`src/rtl/bit8_to_trit5.sv`:
```
// bit8_to_trit5: unpacks a byte into five base-3 digits by repeated divide-by-3.
// Define TRIT5_SIGNED_EN to emit digit 2 as balanced -1 (2'b11) instead of 2'b10.
module bit8_to_trit5 #(
  parameter int STEPS_PER_CYC = 1
) (
  input  logic       clk,
  input  logic       rst_n,
  input  logic [7:0] byte_in,
  input  logic       in_valid,
  output logic       in_ready,
  output logic [9:0] trits_out,
  output logic       out_valid,
  input  logic       out_ready,
  output logic       err
);
  typedef enum logic [1:0] {IDLE, CONV, DONE} state_t;
  state_t state_q, state_d;
  logic [7:0] q_q, q_d, qs;
  logic [9:0] t_q, t_d, ts;
  logic [2:0] k_q, k_d, ks;
  logic err_q, err_d;
  logic [1:0] r;
`ifdef TRIT5_SIGNED_EN
  localparam logic [1:0] TWO = 2'b11;
`else
  localparam logic [1:0] TWO = 2'b10;
`endif
  always_comb begin
    qs = q_q;
    ts = t_q;
    ks = k_q;
    r = '0;
    for (int i = 0; i < STEPS_PER_CYC; i++) begin
      r = 2'(qs % 8'd3);
      ts[{ks, 1'b0} +: 2] = (r == 2'd2) ? TWO : r;
      qs = qs / 8'd3;
      ks = ks + 3'd1;
    end
  end
  always_comb begin
    state_d = state_q;
    q_d = q_q;
    t_d = t_q;
    k_d = k_q;
    err_d = err_q;
    unique case (state_q)
      IDLE: if (in_valid) begin
        state_d = CONV;
        q_d = byte_in;
        t_d = '0;
        k_d = '0;
        err_d = 1'b0;
      end
      CONV: begin
        q_d = qs;
        t_d = ts;
        k_d = ks;
        // a nonzero quotient left after five digits means the byte exceeded 242
        if (ks == 3'd5) begin
          state_d = DONE;
          err_d = qs != 8'd0;
        end
      end
      DONE: if (out_ready) begin
        state_d = IDLE;
        k_d = '0;
      end
      default: state_d = IDLE;
    endcase
  end
  always_ff @(posedge clk) begin
    if (!rst_n) begin
      state_q <= IDLE;
      q_q <= '0;
      t_q <= '0;
      k_q <= '0;
      err_q <= 1'b0;
    end else begin
      state_q <= state_d;
      q_q <= q_d;
      t_q <= t_d;
      k_q <= k_d;
      err_q <= err_d;
    end
  end
  assign in_ready = rst_n && state_q == IDLE;
  assign out_valid = state_q == DONE;
  assign trits_out = t_q;
  assign err = err_q;
endmodule
```
`config.mk`:
```
export PLATFORM = ihp-sg13g2
export DESIGN_NAME = bit8_to_trit5
export DESIGN_NICKNAME = d
export VERILOG_FILES = /design/src/rtl/bit8_to_trit5.sv
export SDC_FILE = /design/constraint.sdc
export NUM_CORES = 1
export LEC_CHECK = 0
export BUFFER_PORTS_ARGS = -buffer_cell sg13g2_buf_1
export CAP_MARGIN = 15
export CORE_ASPECT_RATIO = 1.2
export CORE_UTILIZATION = 35
export CTS_CLUSTER_SIZE = 7
export DETAILED_ROUTE_END_ITERATION = 10
export GPL_ROUTABILITY_DRIVEN = 0
export SLEW_MARGIN = 20
export SYNTH_ARGS = -nofsm -noshare
export SYNTH_HDL_FRONTEND = slang
export SYNTH_SLANG_ARGS = --single-unit
```
`constraint.sdc`:
```
create_clock -name clk -period 1.3 [get_ports clk]
set_input_delay 0.13 -clock clk [delete_from_list [all_inputs] [get_ports clk]]
set_output_delay 0.13 -clock clk [all_outputs]
set_load 0.005 [all_outputs]
```
`ihp-sg13g2_excerpts/config.mk`:
```
# Excerpt of ihp-sg13g2/config.mk
# The design's config.mk overrides what is set with ?=.
export DONT_USE_CELLS += \
sg13g2_lgcp_1 \
sg13g2_sighold \
sg13g2_slgcp_1 \
sg13g2_dfrbp_2
export IO_PLACER_V ?= Metal2
export IO_PLACER_H ?= Metal3
export MIN_ROUTING_LAYER    ?= Metal2
export MAX_ROUTING_LAYER    ?= Metal5
```
`ihp-sg13g2_excerpts/tech.lef`:
```
# Excerpt of ihp-sg13g2/lef/sg13g2_tech.lef
LAYER Metal2
  TYPE ROUTING ;
  DIRECTION VERTICAL ;
  PITCH 0.48 ;
  WIDTH 0.20 ;
END Metal2
LAYER Metal3
  TYPE ROUTING ;
  DIRECTION HORIZONTAL ;
  PITCH 0.42 ;
  WIDTH 0.20 ;
END Metal3
LAYER Metal4
  TYPE ROUTING ;
  DIRECTION VERTICAL ;
  PITCH 0.48 ;
  WIDTH 0.20 ;
END Metal4
LAYER Metal5
  TYPE ROUTING ;
  DIRECTION HORIZONTAL ;
  PITCH 0.42 ;
  WIDTH 0.20 ;
END Metal5
# Excerpt of ihp-sg13g2/lef/sg13g2_stdcell.lef
SITE CoreSite
  CLASS CORE ;
  SIZE 0.48 BY 3.78 ;
END CoreSite
```
`ihp-sg13g2_excerpts/setRC.tcl`:
```
# Excerpt of ihp-sg13g2/setRC.tcl
# Resistance in kohm and capacitance in pF, per um of wire. Final timing uses extracted values instead.
set_layer_rc -layer Metal2 -resistance 2.53519E-03 -capacitance 1.69121E-04
set_layer_rc -layer Metal3 -resistance 1.54329E-03 -capacitance 1.82832E-04
set_layer_rc -layer Metal4 -resistance 6.31424E-04 -capacitance 1.66454E-04
set_layer_rc -layer Metal5 -resistance 6.84051E-04 -capacitance 8.57431E-05
set_wire_rc -signal -resistance 2.07259E-03 -capacitance 1.73072E-04
set_wire_rc -clock -resistance 2.48603E-03 -capacitance 1.44812E-04
```
`ihp-sg13g2_excerpts/cells.lib`:
```
/* An excerpt, not the whole library; the values are those that the flow read. It holds, for a
   selection of cell families, the type with the most total area after synthesis of run 1. Some
   cells of the worst setup path after layout of run 1 are included. Some of that path's arcs have
   their delay table, in full. Where several tables fit an arc's edges, the slowest sets its delay;
   tables that set no delay on this path are left out. Other cells, attributes and tables are
   omitted. */
/* ihp-sg13g2/lib/sg13g2_stdcell_typ_1p20V_25C.lib */
library (sg13g2_stdcell_typ_1p20V_25C) {
  delay_model : table_lookup;
  capacitive_load_unit (1,pf);
  leakage_power_unit : "1pW";
  time_unit : "1ns";
  voltage_unit : "1V";
  nom_temperature : 25;
  nom_voltage : 1.2;
  operating_conditions (sg13g2_stdcell_typ_1p20V_25C) {
    process : 1;
    temperature : 25;
    voltage : 1.2;
  }
  lu_table_template (TIMING_DELAY_7x7ds1) {
    variable_1 : input_net_transition;
    variable_2 : total_output_net_capacitance;
  }
  cell (sg13g2_a22oi_1) {
    area : 10.8486;
    cell_leakage_power : 138.865;
    pin (Y) {
      direction : "output";
      function : "!((A1*A2)+(B1*B2))";
      max_capacitance : 0.3;
      timing () {
        related_pin : "B2";
        timing_sense : negative_unate;
        timing_type : combinational;
        when : "(A1 * !A2)";
        cell_rise (TIMING_DELAY_7x7ds1) {
          index_1 ("0.0186, 0.0966, 0.174, 0.3294, 0.6408, 1.263, 2.5074");
          index_2 ("0.001, 0.0234, 0.039, 0.0648, 0.108, 0.18, 0.3");
          values ( \
            "0.0488768, 0.181292, 0.271338, 0.41983, 0.66821, 1.08206, 1.77091", \
            "0.0767183, 0.216653, 0.307048, 0.455959, 0.704842, 1.11851, 1.80894", \
            "0.0944001, 0.250369, 0.341671, 0.49049, 0.739276, 1.15394, 1.84245", \
            "0.118289, 0.310258, 0.410019, 0.563008, 0.81227, 1.22599, 1.91567", \
            "0.150558, 0.4019, 0.523683, 0.69707, 0.958837, 1.37604, 2.06512", \
            "0.191179, 0.527392, 0.684325, 0.902302, 1.20882, 1.66016, 2.35871", \
            "0.240286, 0.68933, 0.902984, 1.18863, 1.58235, 2.12844, 2.91052" \
          );
        }
      }
    }
    pin (A1) {
      direction : "input";
      capacitance : 0.00310361;
    }
    pin (A2) {
      direction : "input";
      capacitance : 0.00309569;
    }
    pin (B1) {
      direction : "input";
      capacitance : 0.00303787;
    }
    pin (B2) {
      direction : "input";
      capacitance : 0.00301539;
    }
  }
  cell (sg13g2_buf_8) {
    area : 23.5872;
    pin (X) {
      direction : "output";
      function : "A";
      max_capacitance : 2.4;
      timing () {
        related_pin : "A";
        timing_sense : positive_unate;
        timing_type : combinational;
        cell_rise (TIMING_DELAY_7x7ds1) {
          index_1 ("0.0186, 0.0966, 0.174, 0.3294, 0.6408, 1.263, 2.5074");
          index_2 ("0.001, 0.1872, 0.312, 0.5184, 0.864, 1.44, 2.4");
          values ( \
            "0.0558704, 0.128711, 0.172578, 0.244419, 0.365035, 0.565099, 0.898737", \
            "0.0936785, 0.167695, 0.211413, 0.283443, 0.403843, 0.604508, 0.938082", \
            "0.118276, 0.194256, 0.23788, 0.309986, 0.430223, 0.630608, 0.964049", \
            "0.153844, 0.234287, 0.277558, 0.348997, 0.468887, 0.668695, 1.00243", \
            "0.202884, 0.292883, 0.335451, 0.406911, 0.526009, 0.725633, 1.05896", \
            "0.269509, 0.377137, 0.419155, 0.489546, 0.608051, 0.806617, 1.13888", \
            "0.359444, 0.487487, 0.536873, 0.606497, 0.725066, 0.923544, 1.25452" \
          );
        }
      }
    }
    pin (A) {
      direction : "input";
      capacitance : 0.00856578;
    }
  }
  cell (sg13g2_dfrbpq_1) {
    area : 48.9888;
    cell_leakage_power : 510.516;
    pin (Q) {
      direction : "output";
      function : "IQ";
      max_capacitance : 0.3;
    }
    pin (CLK) {
      direction : "input";
      capacitance : 0.00276968;
    }
    pin (D) {
      direction : "input";
      capacitance : 0.00141962;
    }
    pin (RESET_B) {
      direction : "input";
      capacitance : 0.00508666;
    }
    ff (IQ,IQN) {
      clear : "RESET_B'";
      clocked_on : "CLK";
      next_state : "D";
    }
  }
  cell (sg13g2_nand2_1) {
    area : 7.2576;
    cell_leakage_power : 81.2456;
    pin (Y) {
      direction : "output";
      function : "!(A*B)";
      max_capacitance : 0.3;
    }
    pin (A) {
      direction : "input";
      capacitance : 0.00288593;
    }
    pin (B) {
      direction : "input";
      capacitance : 0.00297812;
    }
  }
  cell (sg13g2_nor2_1) {
    area : 7.2576;
    cell_leakage_power : 82.9235;
    pin (Y) {
      direction : "output";
      function : "!(A+B)";
      max_capacitance : 0.3;
    }
    pin (A) {
      direction : "input";
      capacitance : 0.00304068;
    }
    pin (B) {
      direction : "input";
      capacitance : 0.00291906;
    }
  }
  cell (sg13g2_o21ai_1) {
    area : 9.072;
    cell_leakage_power : 126.64;
    pin (Y) {
      direction : "output";
      function : "!((A1+A2)*B1)";
      max_capacitance : 0.3;
    }
    pin (A1) {
      direction : "input";
      capacitance : 0.00337155;
    }
    pin (A2) {
      direction : "input";
      capacitance : 0.0033406;
    }
    pin (B1) {
      direction : "input";
      capacitance : 0.00320963;
    }
  }
}
```
; Cells and area after synthesis of run 1, for the excerpt's cell types
[synth_cell_usage]
columns = cell_type, count, area_um2
row1 = dfrbpq_1, 24, 1175.7
row2 = o21ai_1, 26, 235.9
row3 = nor2_1, 30, 217.7
row4 = a22oi_1, 18, 195.3
row5 = nand2_1, 21, 152.4
row6 = buf_8, 5, 117.9
row7 = other types (25), 118, 1215.6
row8 = total, 242, 3310.6

; Slew, load and delay along the final worst setup path of run 1
; Extracted parasitics: loads include the wires, and delays are computed at the effective capacitance, not at the whole load.
[layout_launch]
path_type = register to register
launch_clock_arrival_ns = 0.1944
[layout_path_arcs]
columns = cell_type, pins, edge_in_out, wire_delay_in_ns, input_slew_ns, fanout, load_pF, cell_delay_ns
row1 = dfrbpq_2, CLK->Q, rise->rise, 0.0000, 0.0527, 7, 0.0361, 0.2387
row2 = buf_1, A->X, rise->rise, 0.0004, 0.0836, 1, 0.0062, 0.0927
row3 = and4_2, B->X, rise->rise, 0.0001, 0.0362, 2, 0.0081, 0.1783
row4 = o21ai_1, A2->Y, rise->fall, 0.0000, 0.0516, 1, 0.0070, 0.0758
row5 = a22oi_1, B2->Y, fall->rise, 0.0001, 0.0687, 2, 0.0108, 0.1268
row6 = a221oi_1, C1->Y, rise->fall, 0.0002, 0.1278, 1, 0.0048, 0.0697
row7 = buf_2, A->X, fall->fall, 0.0000, 0.0928, 4, 0.0188, 0.1197
row8 = buf_2, A->X, fall->fall, 0.0002, 0.0422, 3, 0.0166, 0.0931
row9 = nor3_2, B->Y, fall->rise, 0.0001, 0.0379, 1, 0.0100, 0.1114
row10 = buf_8, A->X, rise->rise, 0.0001, 0.1024, 5, 0.0296, 0.1068
row11 = nor2_1, A->Y, rise->fall, 0.0004, 0.0311, 1, 0.0036, 0.0358
row12 = a22oi_1, B2->Y, fall->rise, 0.0000, 0.0326, 1, 0.0057, 0.0817
[layout_capture]
t_arrival_ns = 1.5265
required_time_ns = 1.3579
setup_slack_ns = -0.1686

==> results.tsv, run 1 <==
stage	metric	value	unit
finish	Fillers	563	
pwr	Int Power	1438	uW
routing	Residual DRC	0	
routing	WL Metal3	2.813	mm
yosys	most common cell in the netlist	nor2_1	
pwr	PwrDens	436.9	nW/um^2
routing	WL Metal2	4.181	mm
finish	nets	365	
die	# Taps	0	
global_routing	pin count of the biggest net entering global routing	9	
die	I/O pin count	25	
clock_network	root buffer cell	buf_4	
routing	drt total wl	7.384	mm
die	DIE AREA	17520	sq um
clock_network	total clock sinks	24	
clock_network	Hold Buf Count CTS	0	
pwr	Lkg Pwr	0.3120	uW
die	initial core utilization	0.3674	
critical_path	R2R cell count	11	
min_path	type of the tightest min-delay check	input pin to flop	
global_routing	vias in the first global route	2080	
timing	Rel. slew slack	0.8689	
job	max cap viols	0	
routing	Vias/cell	5.740	
timing	clock skew	0.006284	ns
yosys	post-synth top area share	0.3551	
timing	Final min period	1.469	ns
placed_design	placed cells	334	
yosys	Synth Instances	242	
global_routing	global-route usage over all layers	0.06006	
timing	TNS Setup	-1.661	ns
yosys	top post-synthesis cells by count	30 x nor2_1, 26 x o21ai_1, 24 x dfrbpq_1	
status	run status	finished with violations	
yosys	Seq/Total Area, Yosys	0.3551	
timing	FMAX	680.9	MHz
placed_design	Detail Placement HPWL	5.657	mm
pwr	clock power share	0.182	
global_routing	gr ovfl total	0	
yosys	Yosys reg bits	24	
yosys	synthesized area	3311	sq um
critical_path	Worst Path Required	1.36	ns
yosys	ys flop type	dfrbpq_1	
critical_path	crit path capture	trits_out[5]$_SDFFE_PN0P_	
critical_path	r2r endpoint	trits_out[5]$_SDFFE_PN0P_	
clock_network	maximum clock path buffer count	2	
die	chip height	141.6	um
critical_path	r2r startpoint	q_q[5]$_SDFFE_PN0P_	
timing	Worst Tran Pin Value	0.3288	ns
timing	max-fanout violation count	0	
timing	Worst Hold Margin	0.1299	ns
routing	DR vias	2032	
yosys	Syn Area/Cell	13.68	sq um
clock_network	clock latency on the worst-skew pair	0.19	ns
critical_path	largest fanout on the critical path	7	
timing	Final Hold Viols	0	
timing	period utilisation layout	1.130	
clock_network	TritonCTS buffer count	5	
timing	fin. max-slew vios	0	
pwr	Seq pwr share	0.571	
global_routing	first-pass GRT wire length	12.20	mm
yosys	Synth warnings	1	
clock_network	CTS tree	done	
clock_network	CTS clk-pin slew, worst paths	0.05	ns
pwr	Net Sw Frac	0.2368	
timing	worst setup slack after layout	-0.1686	ns
critical_path	worst setup path start	q_q[5]$_SDFFE_PN0P_	
finish	Non-Filler Instances	354	
die	core area	9014	sq um
finish	fraction of layout cells with a size suffix above 1	0.1384	
critical_path	Setup CP Type	flop to flop	
finish	antenna diode instance count	0	
yosys	Synth cell types	31	
pwr	Logic pwr share	0.248	
critical_path	critical path startpoint category	flop	
routing	Initial DRC Count	132	
critical_path	WP data arrival	1.53	ns
yosys	dominant cell type by area after synthesis	dfrbpq_1	
routing	First-pass DRT Iterations	4	
routing	per-cell routed wire length	20.86	um
yosys	synth top area cells	dfrbpq_1 36%, o21ai_1 7.1%, nor2_1 6.6%	
timing	unrepaired setup endpoints after global routing	yes	
finish	area grow syn2layout	30.30	%
clock_network	H-Tree Depth	2	
global_routing	initial antenna violation count	0	
status	failing checks	negative setup slack	
finish	Sequential Area	1185	sq um
timing	setup violators final	13	
critical_path	R2R Setup Slk	-0.17	ns
pwr	Peak VDD IR	3048	uV
critical_path	Worst setup EP type	flop	
pwr	switching power	446.4	uW
placed_design	number of port buffers	24	
die	Die Wd	123.8	um
routing	Metal4 wire length	390	um
routing	remaining antenna violation count after routing	0	
finish	footprint of the multi-input gates	1912	sq um
die	row count	27	
==> metrics by stage <==
stage               power (uW)  setup WS (ns)  utilization  cell area (sq um)
floorplan                 1341       -0.08006            -               3480
global placement          1460        -0.1389       0.4320               3894
detailed placement        1463        -0.1775       0.4320               3894
CTS                       1852        -0.1298       0.4620               4164
global route              1984        -0.2876       0.4787               4315
finish                    1885        -0.1686       0.4787               4315
==> layer usage <==
metal	GRT usage	share of wire	vias to the layer above
Metal1	-	-	1076
Metal2	0.1687	0.57	893
Metal3	0.08283	0.38	63
Metal4	0.001376	0.053	0
Metal5	0	0	-
==> critical path: stages (launching register included) <==
cell	delay [ns]
dfrbpq_2	0.24
buf_1	0.09
and4_2	0.18
o21ai_1	0.08
a22oi_1	0.13
a221oi_1	0.07
buf_2	0.12
buf_2	0.09
nor3_2	0.11
buf_8	0.11
nor2_1	0.04
a22oi_1	0.08
==> layout by cell type (no fill, tap or decap), types with 6 or more instances in the layout <==
cell type | synthesis | layout
nor3_1 | 9 | 6
nand3_1 | 15 | 15
dfrbpq_1 | 24 | 19
a22oi_1 | 18 | 18
a21oi_1 | 15 | 13
nor2_1 | 30 | 28
tiehi | 1 | 24
buf_1 | 5 | 83
nand2_1 | 21 | 20
buf_8 | 5 | 9
inv_1 | 12 | 11
o21ai_1 | 26 | 26
buf_2 | 0 | 9
==> how the worst min path moves through the flow <==
stage | endpoint | start | depth (start not counted) | slack [ns]
after floorplan | state_q[1]$_SDFFE_PN0P_ | rst_n | 2 | 0.21
after global placement | trits_out[6]$_SDFFE_PN0P_ | trits_out[6]$_SDFFE_PN0P_ | 2 | 0.28
after detailed placement | trits_out[0]$_SDFFE_PN0P_ | trits_out[0]$_SDFFE_PN0P_ | 2 | 0.28
after CTS | q_q[7]$_SDFFE_PN0P_ | byte_in[7] | 3 | 0.13
after global routing | q_q[7]$_SDFFE_PN0P_ | byte_in[7] | 3 | 0.12
final | q_q[7]$_SDFFE_PN0P_ | byte_in[7] | 3 | 0.13
==> flip-flops by register name (all words and copies together), names as in the netlist <==
signal / flops
err: 1
k_q: 3
q_q: 8
state_q: 2
trits_out: 10
==> repair_timing <==
item,CTS,global route
pin swaps,10,10
hold endpoints to repair,0,0
gates resized for setup,20,18
setup buffers,9,3
endpoints found under the setup margin,16,17
==> power groups by stage <==
stage | registers (uW) | clock network, uW | logic [uW]
finish | 1080 | 343 | 467
floorplan | 1070 | 0 | 273
global route | 1080 | 387 | 518
CTS | 1070 | 353 | 425
global placement | 1080 | 0 | 378
detailed placement | 1080 | 0 | 380
==> cell type report <==
class / count / share of cell area
flip-flops and latches: 24 / 0.2746
multi-input cells: 187 / 0.4432
tie cells: 24 / 0.04037
inverters: 13 / 0.01724
repair buffers: 98 / 0.2027
clock buffers: 8 / 0.02187
==> kinds of logic (layout without fill, tap and decap cells) <==
group / after synthesis / after routing / synth area share
muxes: 5 / 5 / 0.02740
buffers and inverters: 30 / 119 / 0.09920
xor gates and xnor gates: 6 / 6 / 0.02631
and+or+nand+nor: 111 / 111 / 0.2938
DFF: 24 / 24 / 0.3551
AOI/OAI and AO/OA: 65 / 65 / 0.1960
other: 1 / 24 / 0.002192
Power figures use the tool's default switching activity.
==> run 2, diff against run 1 <==
- CELL_PAD_IN_SITES_DETAIL_PLACEMENT: default -> 0
- CELL_PAD_IN_SITES_GLOBAL_PLACEMENT: default -> 1
- PLACE_DENSITY_LB_ADDON: default -> 0.1
==> results.tsv, run 2 (synthesis gave the netlist of run 1 again) <==
stage	metric	value	unit
status	run status	finished with violations	
status	failing checks	negative setup slack	
timing	FMAX	700.9	MHz
finish	most common cell after layout, fill and taps aside	buf_1	
timing	setup violators final	13	
routing	Residual DRC	0	
pwr	Final Power	1846	uW
finish	area grow syn2layout	25.92	%
finish	footprint of the multi-input gates	1852	sq um
pwr	PwrDens	442.8	nW/um^2
pwr	Peak VDD IR	4301	uV
finish	Largest register FFs	10	
placed_design	number of port buffers	24	
finish	fraction of layout cells with a size suffix above 1	0.1229	
routing	drt total wl	7.434	mm
clock_network	root buffer cell	buf_4	
placed_design	placed cells	335	
finish	Sequential Area	1187	sq um
timing	Rel. slew slack	0.8887	
timing	Worst Tran Pin Value	0.2791	ns
finish	Fillers	591	
die	core area	9014	sq um
clock_network	H-Tree Depth	2	
clock_network	maximum clock path buffer count	2	
critical_path	critical path startpoint category	flop	
die	I/O pin count	25	
clock_network	total clock sinks	24	
timing	Worst Hold Margin	0.1333	ns
critical_path	CP max-delay cell	dfrbpq_2	
pwr	Lkg Pwr	0.3137	uW
die	# Taps	0	
global_routing	vias in the first global route	2000	
timing	Final Hold Viols	0	
critical_path	worst path bufs/invs	2	
global_routing	first-pass GRT wire length	12.33	mm
critical_path	WP data arrival	1.49	ns
clock_network	CTS clk-pin slew, worst paths	0.05	ns
routing	remaining antenna violation count after routing	0	
routing	Vias/cell	5.591	
routing	First-pass DRT Iterations	4	
routing	DR vias	1957	
critical_path	critical path, cell by cell	buf_2 -> nor2_2 -> mux2_1 -> mux2_1 -> a221oi_1 -> and3_1 -> a22oi_1 -> buf_4 -> o21ai_1	
critical_path	most used cell, CP	mux2_1	
min_path	type of the tightest min-delay check	input pin to flop	
critical_path	critical path's top delay family	compound AO/OA/AOI/OAI gates	
clock_network	Hold Buf Count CTS	0	
routing	Initial DRC Count	178	
die	Die Wd	123.8	um
critical_path	Worst setup EP type	flop	
critical_path	Worst Path Required	1.36	ns
placed_design	Detail Placement HPWL	5.945	mm
critical_path	Setup CP Type	flop to flop	
timing	max-fanout violation count	0	
clock_network	CTS tree	done	
finish	most frequent cells in the layout	76 x buf_1, 28 x nor2_1, 26 x o21ai_1	
critical_path	Worst path max stage delay	0.25	ns
critical_path	largest fanout on the critical path	7	
timing	clock skew	0.003268	ns
die	initial core utilization	0.3674	
timing	period utilisation layout	1.098	
die	chip height	141.6	um
finish	Non-Filler Instances	350	
clock_network	clock latency on the worst-skew pair	0.19	ns
global_routing	pin count of the biggest net entering global routing	9	
finish	antenna diode instance count	0	
global_routing	gr ovfl total	0	
timing	Final min period	1.427	ns
global_routing	global-route usage over all layers	0.06215	
finish	nets	361	
job	max cap viols	0	
timing	worst setup slack after layout	-0.1268	ns
routing	per-cell routed wire length	21.24	um
die	row count	27	
die	DIE AREA	17520	sq um
global_routing	initial antenna violation count	0	
timing	fin. max-slew vios	0	
finish	utilization after layout	0.4626	
clock_network	TritonCTS buffer count	5	
timing	unrepaired setup endpoints after global routing	yes	
==> run 2: metrics by stage <==
step	worst slack (ns)	cell area, sq um	TNS, ns
floorplan	-0.08006	3480	-0.3953
global placement	-0.1877	3925	-2.167
detailed placement	-0.2147	3925	-2.197
CTS	-0.1220	4140	-1.415
global route	-0.2526	4169	-3.055
finish	-0.1268	4169	-1.493
==> run 2: metal layers <==
metal   wire, um  global-route usage  share of wire  up-vias
Metal3      2763             0.07982           0.37       18
Metal2      4593              0.1841           0.62      872
Metal4        77                   0          0.010        0
Metal1         -                   -              -     1067
Metal5         0                   0              0        -
==> run 2: final timing paths <==
| path | from | end | slack, ns | depth (start not counted) |
|---|---|---|---|---|
| setup reg to reg | q_q[7]$_SDFFE_PN0P_ | trits_out[4]$_SDFFE_PN0P_ | -0.13 | 9 |
| setup / recovery | q_q[7]$_SDFFE_PN0P_ | trits_out[4]$_SDFFE_PN0P_ | -0.13 | 9 |
| hold reg to reg | trits_out[8]$_SDFFE_PN0P_ | trits_out[8]$_SDFFE_PN0P_ | 0.29 | 2 |
| hold / removal | byte_in[7] | q_q[7]$_SDFFE_PN0P_ | 0.13 | 3 |
==> run 2: worst register-to-register path, stage by stage (launching register included) <==
cell	delay [ns]
dfrbpq_2	0.25
buf_2	0.11
nor2_2	0.03
mux2_1	0.12
mux2_1	0.14
a221oi_1	0.21
and3_1	0.17
a22oi_1	0.07
buf_4	0.10
o21ai_1	0.08
==> run 2: layout make-up <==
class / count / area share
multi-input combinational: 187 / 0.4443
sequential: 24 / 0.2846
timing repair buffer: 94 / 0.1893
tie: 24 / 0.04178
clock buffer: 8 / 0.02263
inverter: 13 / 0.01741
==> run 2: report_power, final <==
part,internal [uW],switching (uW)
logic,198,226
registers,1040,31.3
clock network,168,179
==> run 2: timing repair <==
action                     CTS  global route
setup endpoints to repair   14            16
resized for setup           12            12
pin swaps                   12            10
setup buffers                9             0
==> run 3, diff against run 2 <==
--- a/config.mk
+++ b/config.mk
@@ -12,4 +12,5 @@
 export CORE_ASPECT_RATIO = 1.2
 export CORE_UTILIZATION = 35
+export CTS_CLUSTER_DIAMETER = 30
 export CTS_CLUSTER_SIZE = 7
 export DETAILED_ROUTE_END_ITERATION = 10
==> constraint.sdc (replaced) <==
create_clock -name clk -period 1.3 [get_ports clk]
set_input_delay 0.39 -clock clk [delete_from_list [all_inputs] [get_ports clk]]
set_output_delay 0.39 -clock clk [all_outputs]
set_load 0.1 [all_outputs]
==> results.tsv, run 3 (synthesis gave the netlist of run 1 again) <==
stage	metric	value	unit
status	run status	finished with violations	
status	failing checks	negative setup slack	
pwr	PwrDens	444.3	nW/um^2
critical_path	most used cell, CP	mux2_1	
critical_path	largest fanout on the critical path	8	
routing	drt total wl	7.736	mm
timing	max-fanout violation count	0	
timing	Final min period	1.464	ns
die	DIE AREA	17520	sq um
finish	area grow syn2layout	31.29	%
critical_path	crit path capture	trits_out[0]$_SDFFE_PN0P_	
timing	period utilisation layout	1.126	
placed_design	Post-Place Setup Slack	-0.2253	ns
die	I/O pin count	25	
timing	fin. max-slew vios	0	
pwr	switching power	491.3	uW
routing	DR vias	1996	
finish	nets	373	
die	chip height	141.6	um
routing	First-pass DRT Iterations	4	
critical_path	WP data arrival	1.53	ns
pwr	Peak VDD IR	5080	uV
critical_path	R2R cell count	10	
pwr	Net Sw Frac	0.2544	
clock_network	TritonCTS buffer count	5	
placed_design	number of port buffers	24	
timing	Rel. slew slack	0.8813	
finish	fraction of layout cells with a size suffix above 1	0.1768	
timing	unrepaired setup endpoints after global routing	yes	
pwr	Seq pwr share	0.558	
global_routing	initial antenna violation count	0	
finish	Non-Filler Instances	362	
die	row count	27	
clock_network	root buffer cell	buf_4	
critical_path	CP max-delay cell	dfrbpq_2	
finish	most common cell after layout, fill and taps aside	buf_1	
clock_network	total clock sinks	24	
critical_path	Crit path depth	10	
critical_path	Worst path max stage delay	0.25	ns
critical_path	R2R Setup Slk	-0.16	ns
routing	Initial DRC Count	96	
placed_design	placed cells	343	
clock_network	CTS clk-pin slew, worst paths	0.05	ns
critical_path	critical path, cell by cell	buf_8 -> nor2_2 -> mux2_1 -> mux2_1 -> a221oi_1 -> buf_2 -> and3_1 -> a22oi_1 -> buf_4 -> o21ai_1	
critical_path	r2r startpoint	q_q[7]$_SDFFE_PN0P_	
job	max cap viols	0	
global_routing	gr ovfl total	0	
pwr	clock power share	0.178	
clock_network	clock latency on the worst-skew pair	0.19	ns
finish	Largest register FFs	10	
critical_path	Worst Path Required	1.36	ns
critical_path	Setup CP Type	flop to flop	
critical_path	Worst setup EP type	flop	
routing	Vias/cell	5.514	
die	core area	9014	sq um
die	Die Wd	123.8	um
pwr	Int Power	1440	uW
global_routing	first-pass GRT wire length	12.49	mm
timing	FMAX	682.9	MHz
timing	setup violators final	13	
clock_network	Hold Buf Count CTS	0	
global_routing	pin count of the biggest net entering global routing	9	
clock_network	CTS tree	done	
critical_path	critical path startpoint category	flop	
die	# Taps	0	
global_routing	global-route usage over all layers	0.06355	
global_routing	vias in the first global route	2075	
finish	utilization after layout	0.4823	
critical_path	r2r endpoint	trits_out[0]$_SDFFE_PN0P_	
placed_design	Detail Placement HPWL	6.071	mm
pwr	Logic pwr share	0.265	
clock_network	maximum clock path buffer count	2	
finish	antenna diode instance count	0	
min_path	type of the tightest min-delay check	flop to flop	
routing	remaining antenna violation count after routing	0	
finish	most frequent cells in the layout	72 x buf_1, 28 x buf_2, 26 x nor2_1, 26 x o21ai_1, 24 x tiehi	
critical_path	worst setup path start	q_q[7]$_SDFFE_PN0P_	
pwr	Lkg Pwr	0.2986	uW
die	initial core utilization	0.3674	
timing	worst setup slack after layout	-0.1644	ns
timing	clock skew	0.003602	ns
routing	per-cell routed wire length	21.37	um
clock_network	H-Tree Depth	2	
critical_path	critical path's top delay family	buffers and inverters	
timing	Worst Tran Pin Value	0.2975	ns
timing	Final Hold Viols	0	
critical_path	worst path bufs/invs	3	
routing	Residual DRC	0	
[run 3: through the flow]
step	power, uW	hold slack [ns]	cell area [sq um]	TNS, ns
CTS	1912	0.2941	4251	-1.057
detailed placement	1531	0.2793	4028	-2.738
global route	2033	0.3041	4347	-3.473
finish	1932	0.2894	4347	-1.754
floorplan	1385	0.2996	3487	-0.4313
global placement	1530	0.2801	4028	-2.064
[run 3: metal layers]
layer | up-vias | wire [um] | global-route usage
Metal3 | 30 | 2859 | 0.08624
Metal4 | 0 | 117 | 0
Metal2 | 881 | 4760 | 0.1819
Metal5 | - | 0 | 0
Metal1 | 1085 | - | -
[run 3: worst min-delay path by stage]
stage | from | to | slack [ns] | cells after the start
floorplan | k_q[2]$_SDFFE_PN0P_ | k_q[2]$_SDFFE_PN0P_ | 0.30 | 2
global placement | trits_out[0]$_SDFFE_PN0P_ | trits_out[0]$_SDFFE_PN0P_ | 0.28 | 2
detailed placement | trits_out[2]$_SDFFE_PN0P_ | trits_out[2]$_SDFFE_PN0P_ | 0.28 | 2
CTS | trits_out[2]$_SDFFE_PN0P_ | trits_out[2]$_SDFFE_PN0P_ | 0.29 | 2
global route | trits_out[6]$_SDFFE_PN0P_ | trits_out[6]$_SDFFE_PN0P_ | 0.30 | 2
finish | trits_out[6]$_SDFFE_PN0P_ | trits_out[6]$_SDFFE_PN0P_ | 0.29 | 2
[run 3: power groups by stage]
stage	combinational, uW	sequential, uW	clock, uW
3_5_place_dp	445	1090	0
3_3_place_gp	444	1090	0
5_1_grt	566	1080	387
4_1_cts	479	1070	361
6_report	511	1080	343
2_1_floorplan	281	1100	0
[run 3: worst register-to-register path, stage delays in order, from the launching register on]
cell      delay (ns)
dfrbpq_2        0.25
buf_8           0.10
nor2_2          0.03
mux2_1          0.12
mux2_1          0.14
a221oi_1        0.18
buf_2           0.14
and3_1          0.12
a22oi_1         0.07
buf_4           0.10
o21ai_1         0.08
[run 3: cell type report]
class	count	area (sq um)
tie cells	24	174.2
repair buffers	106	939.9
flip-flops and latches	24	1185
fillers	611	4667
clock buffers	8	94.35
inverters	13	72.58
multi-input cells	187	1882
[run 3: what timing repair did]
item                       in CTS  in global routing
setup buffers                  10                  4
setup endpoints to repair      14                 17
pin swaps                       9                  9
resized for setup              13                 16
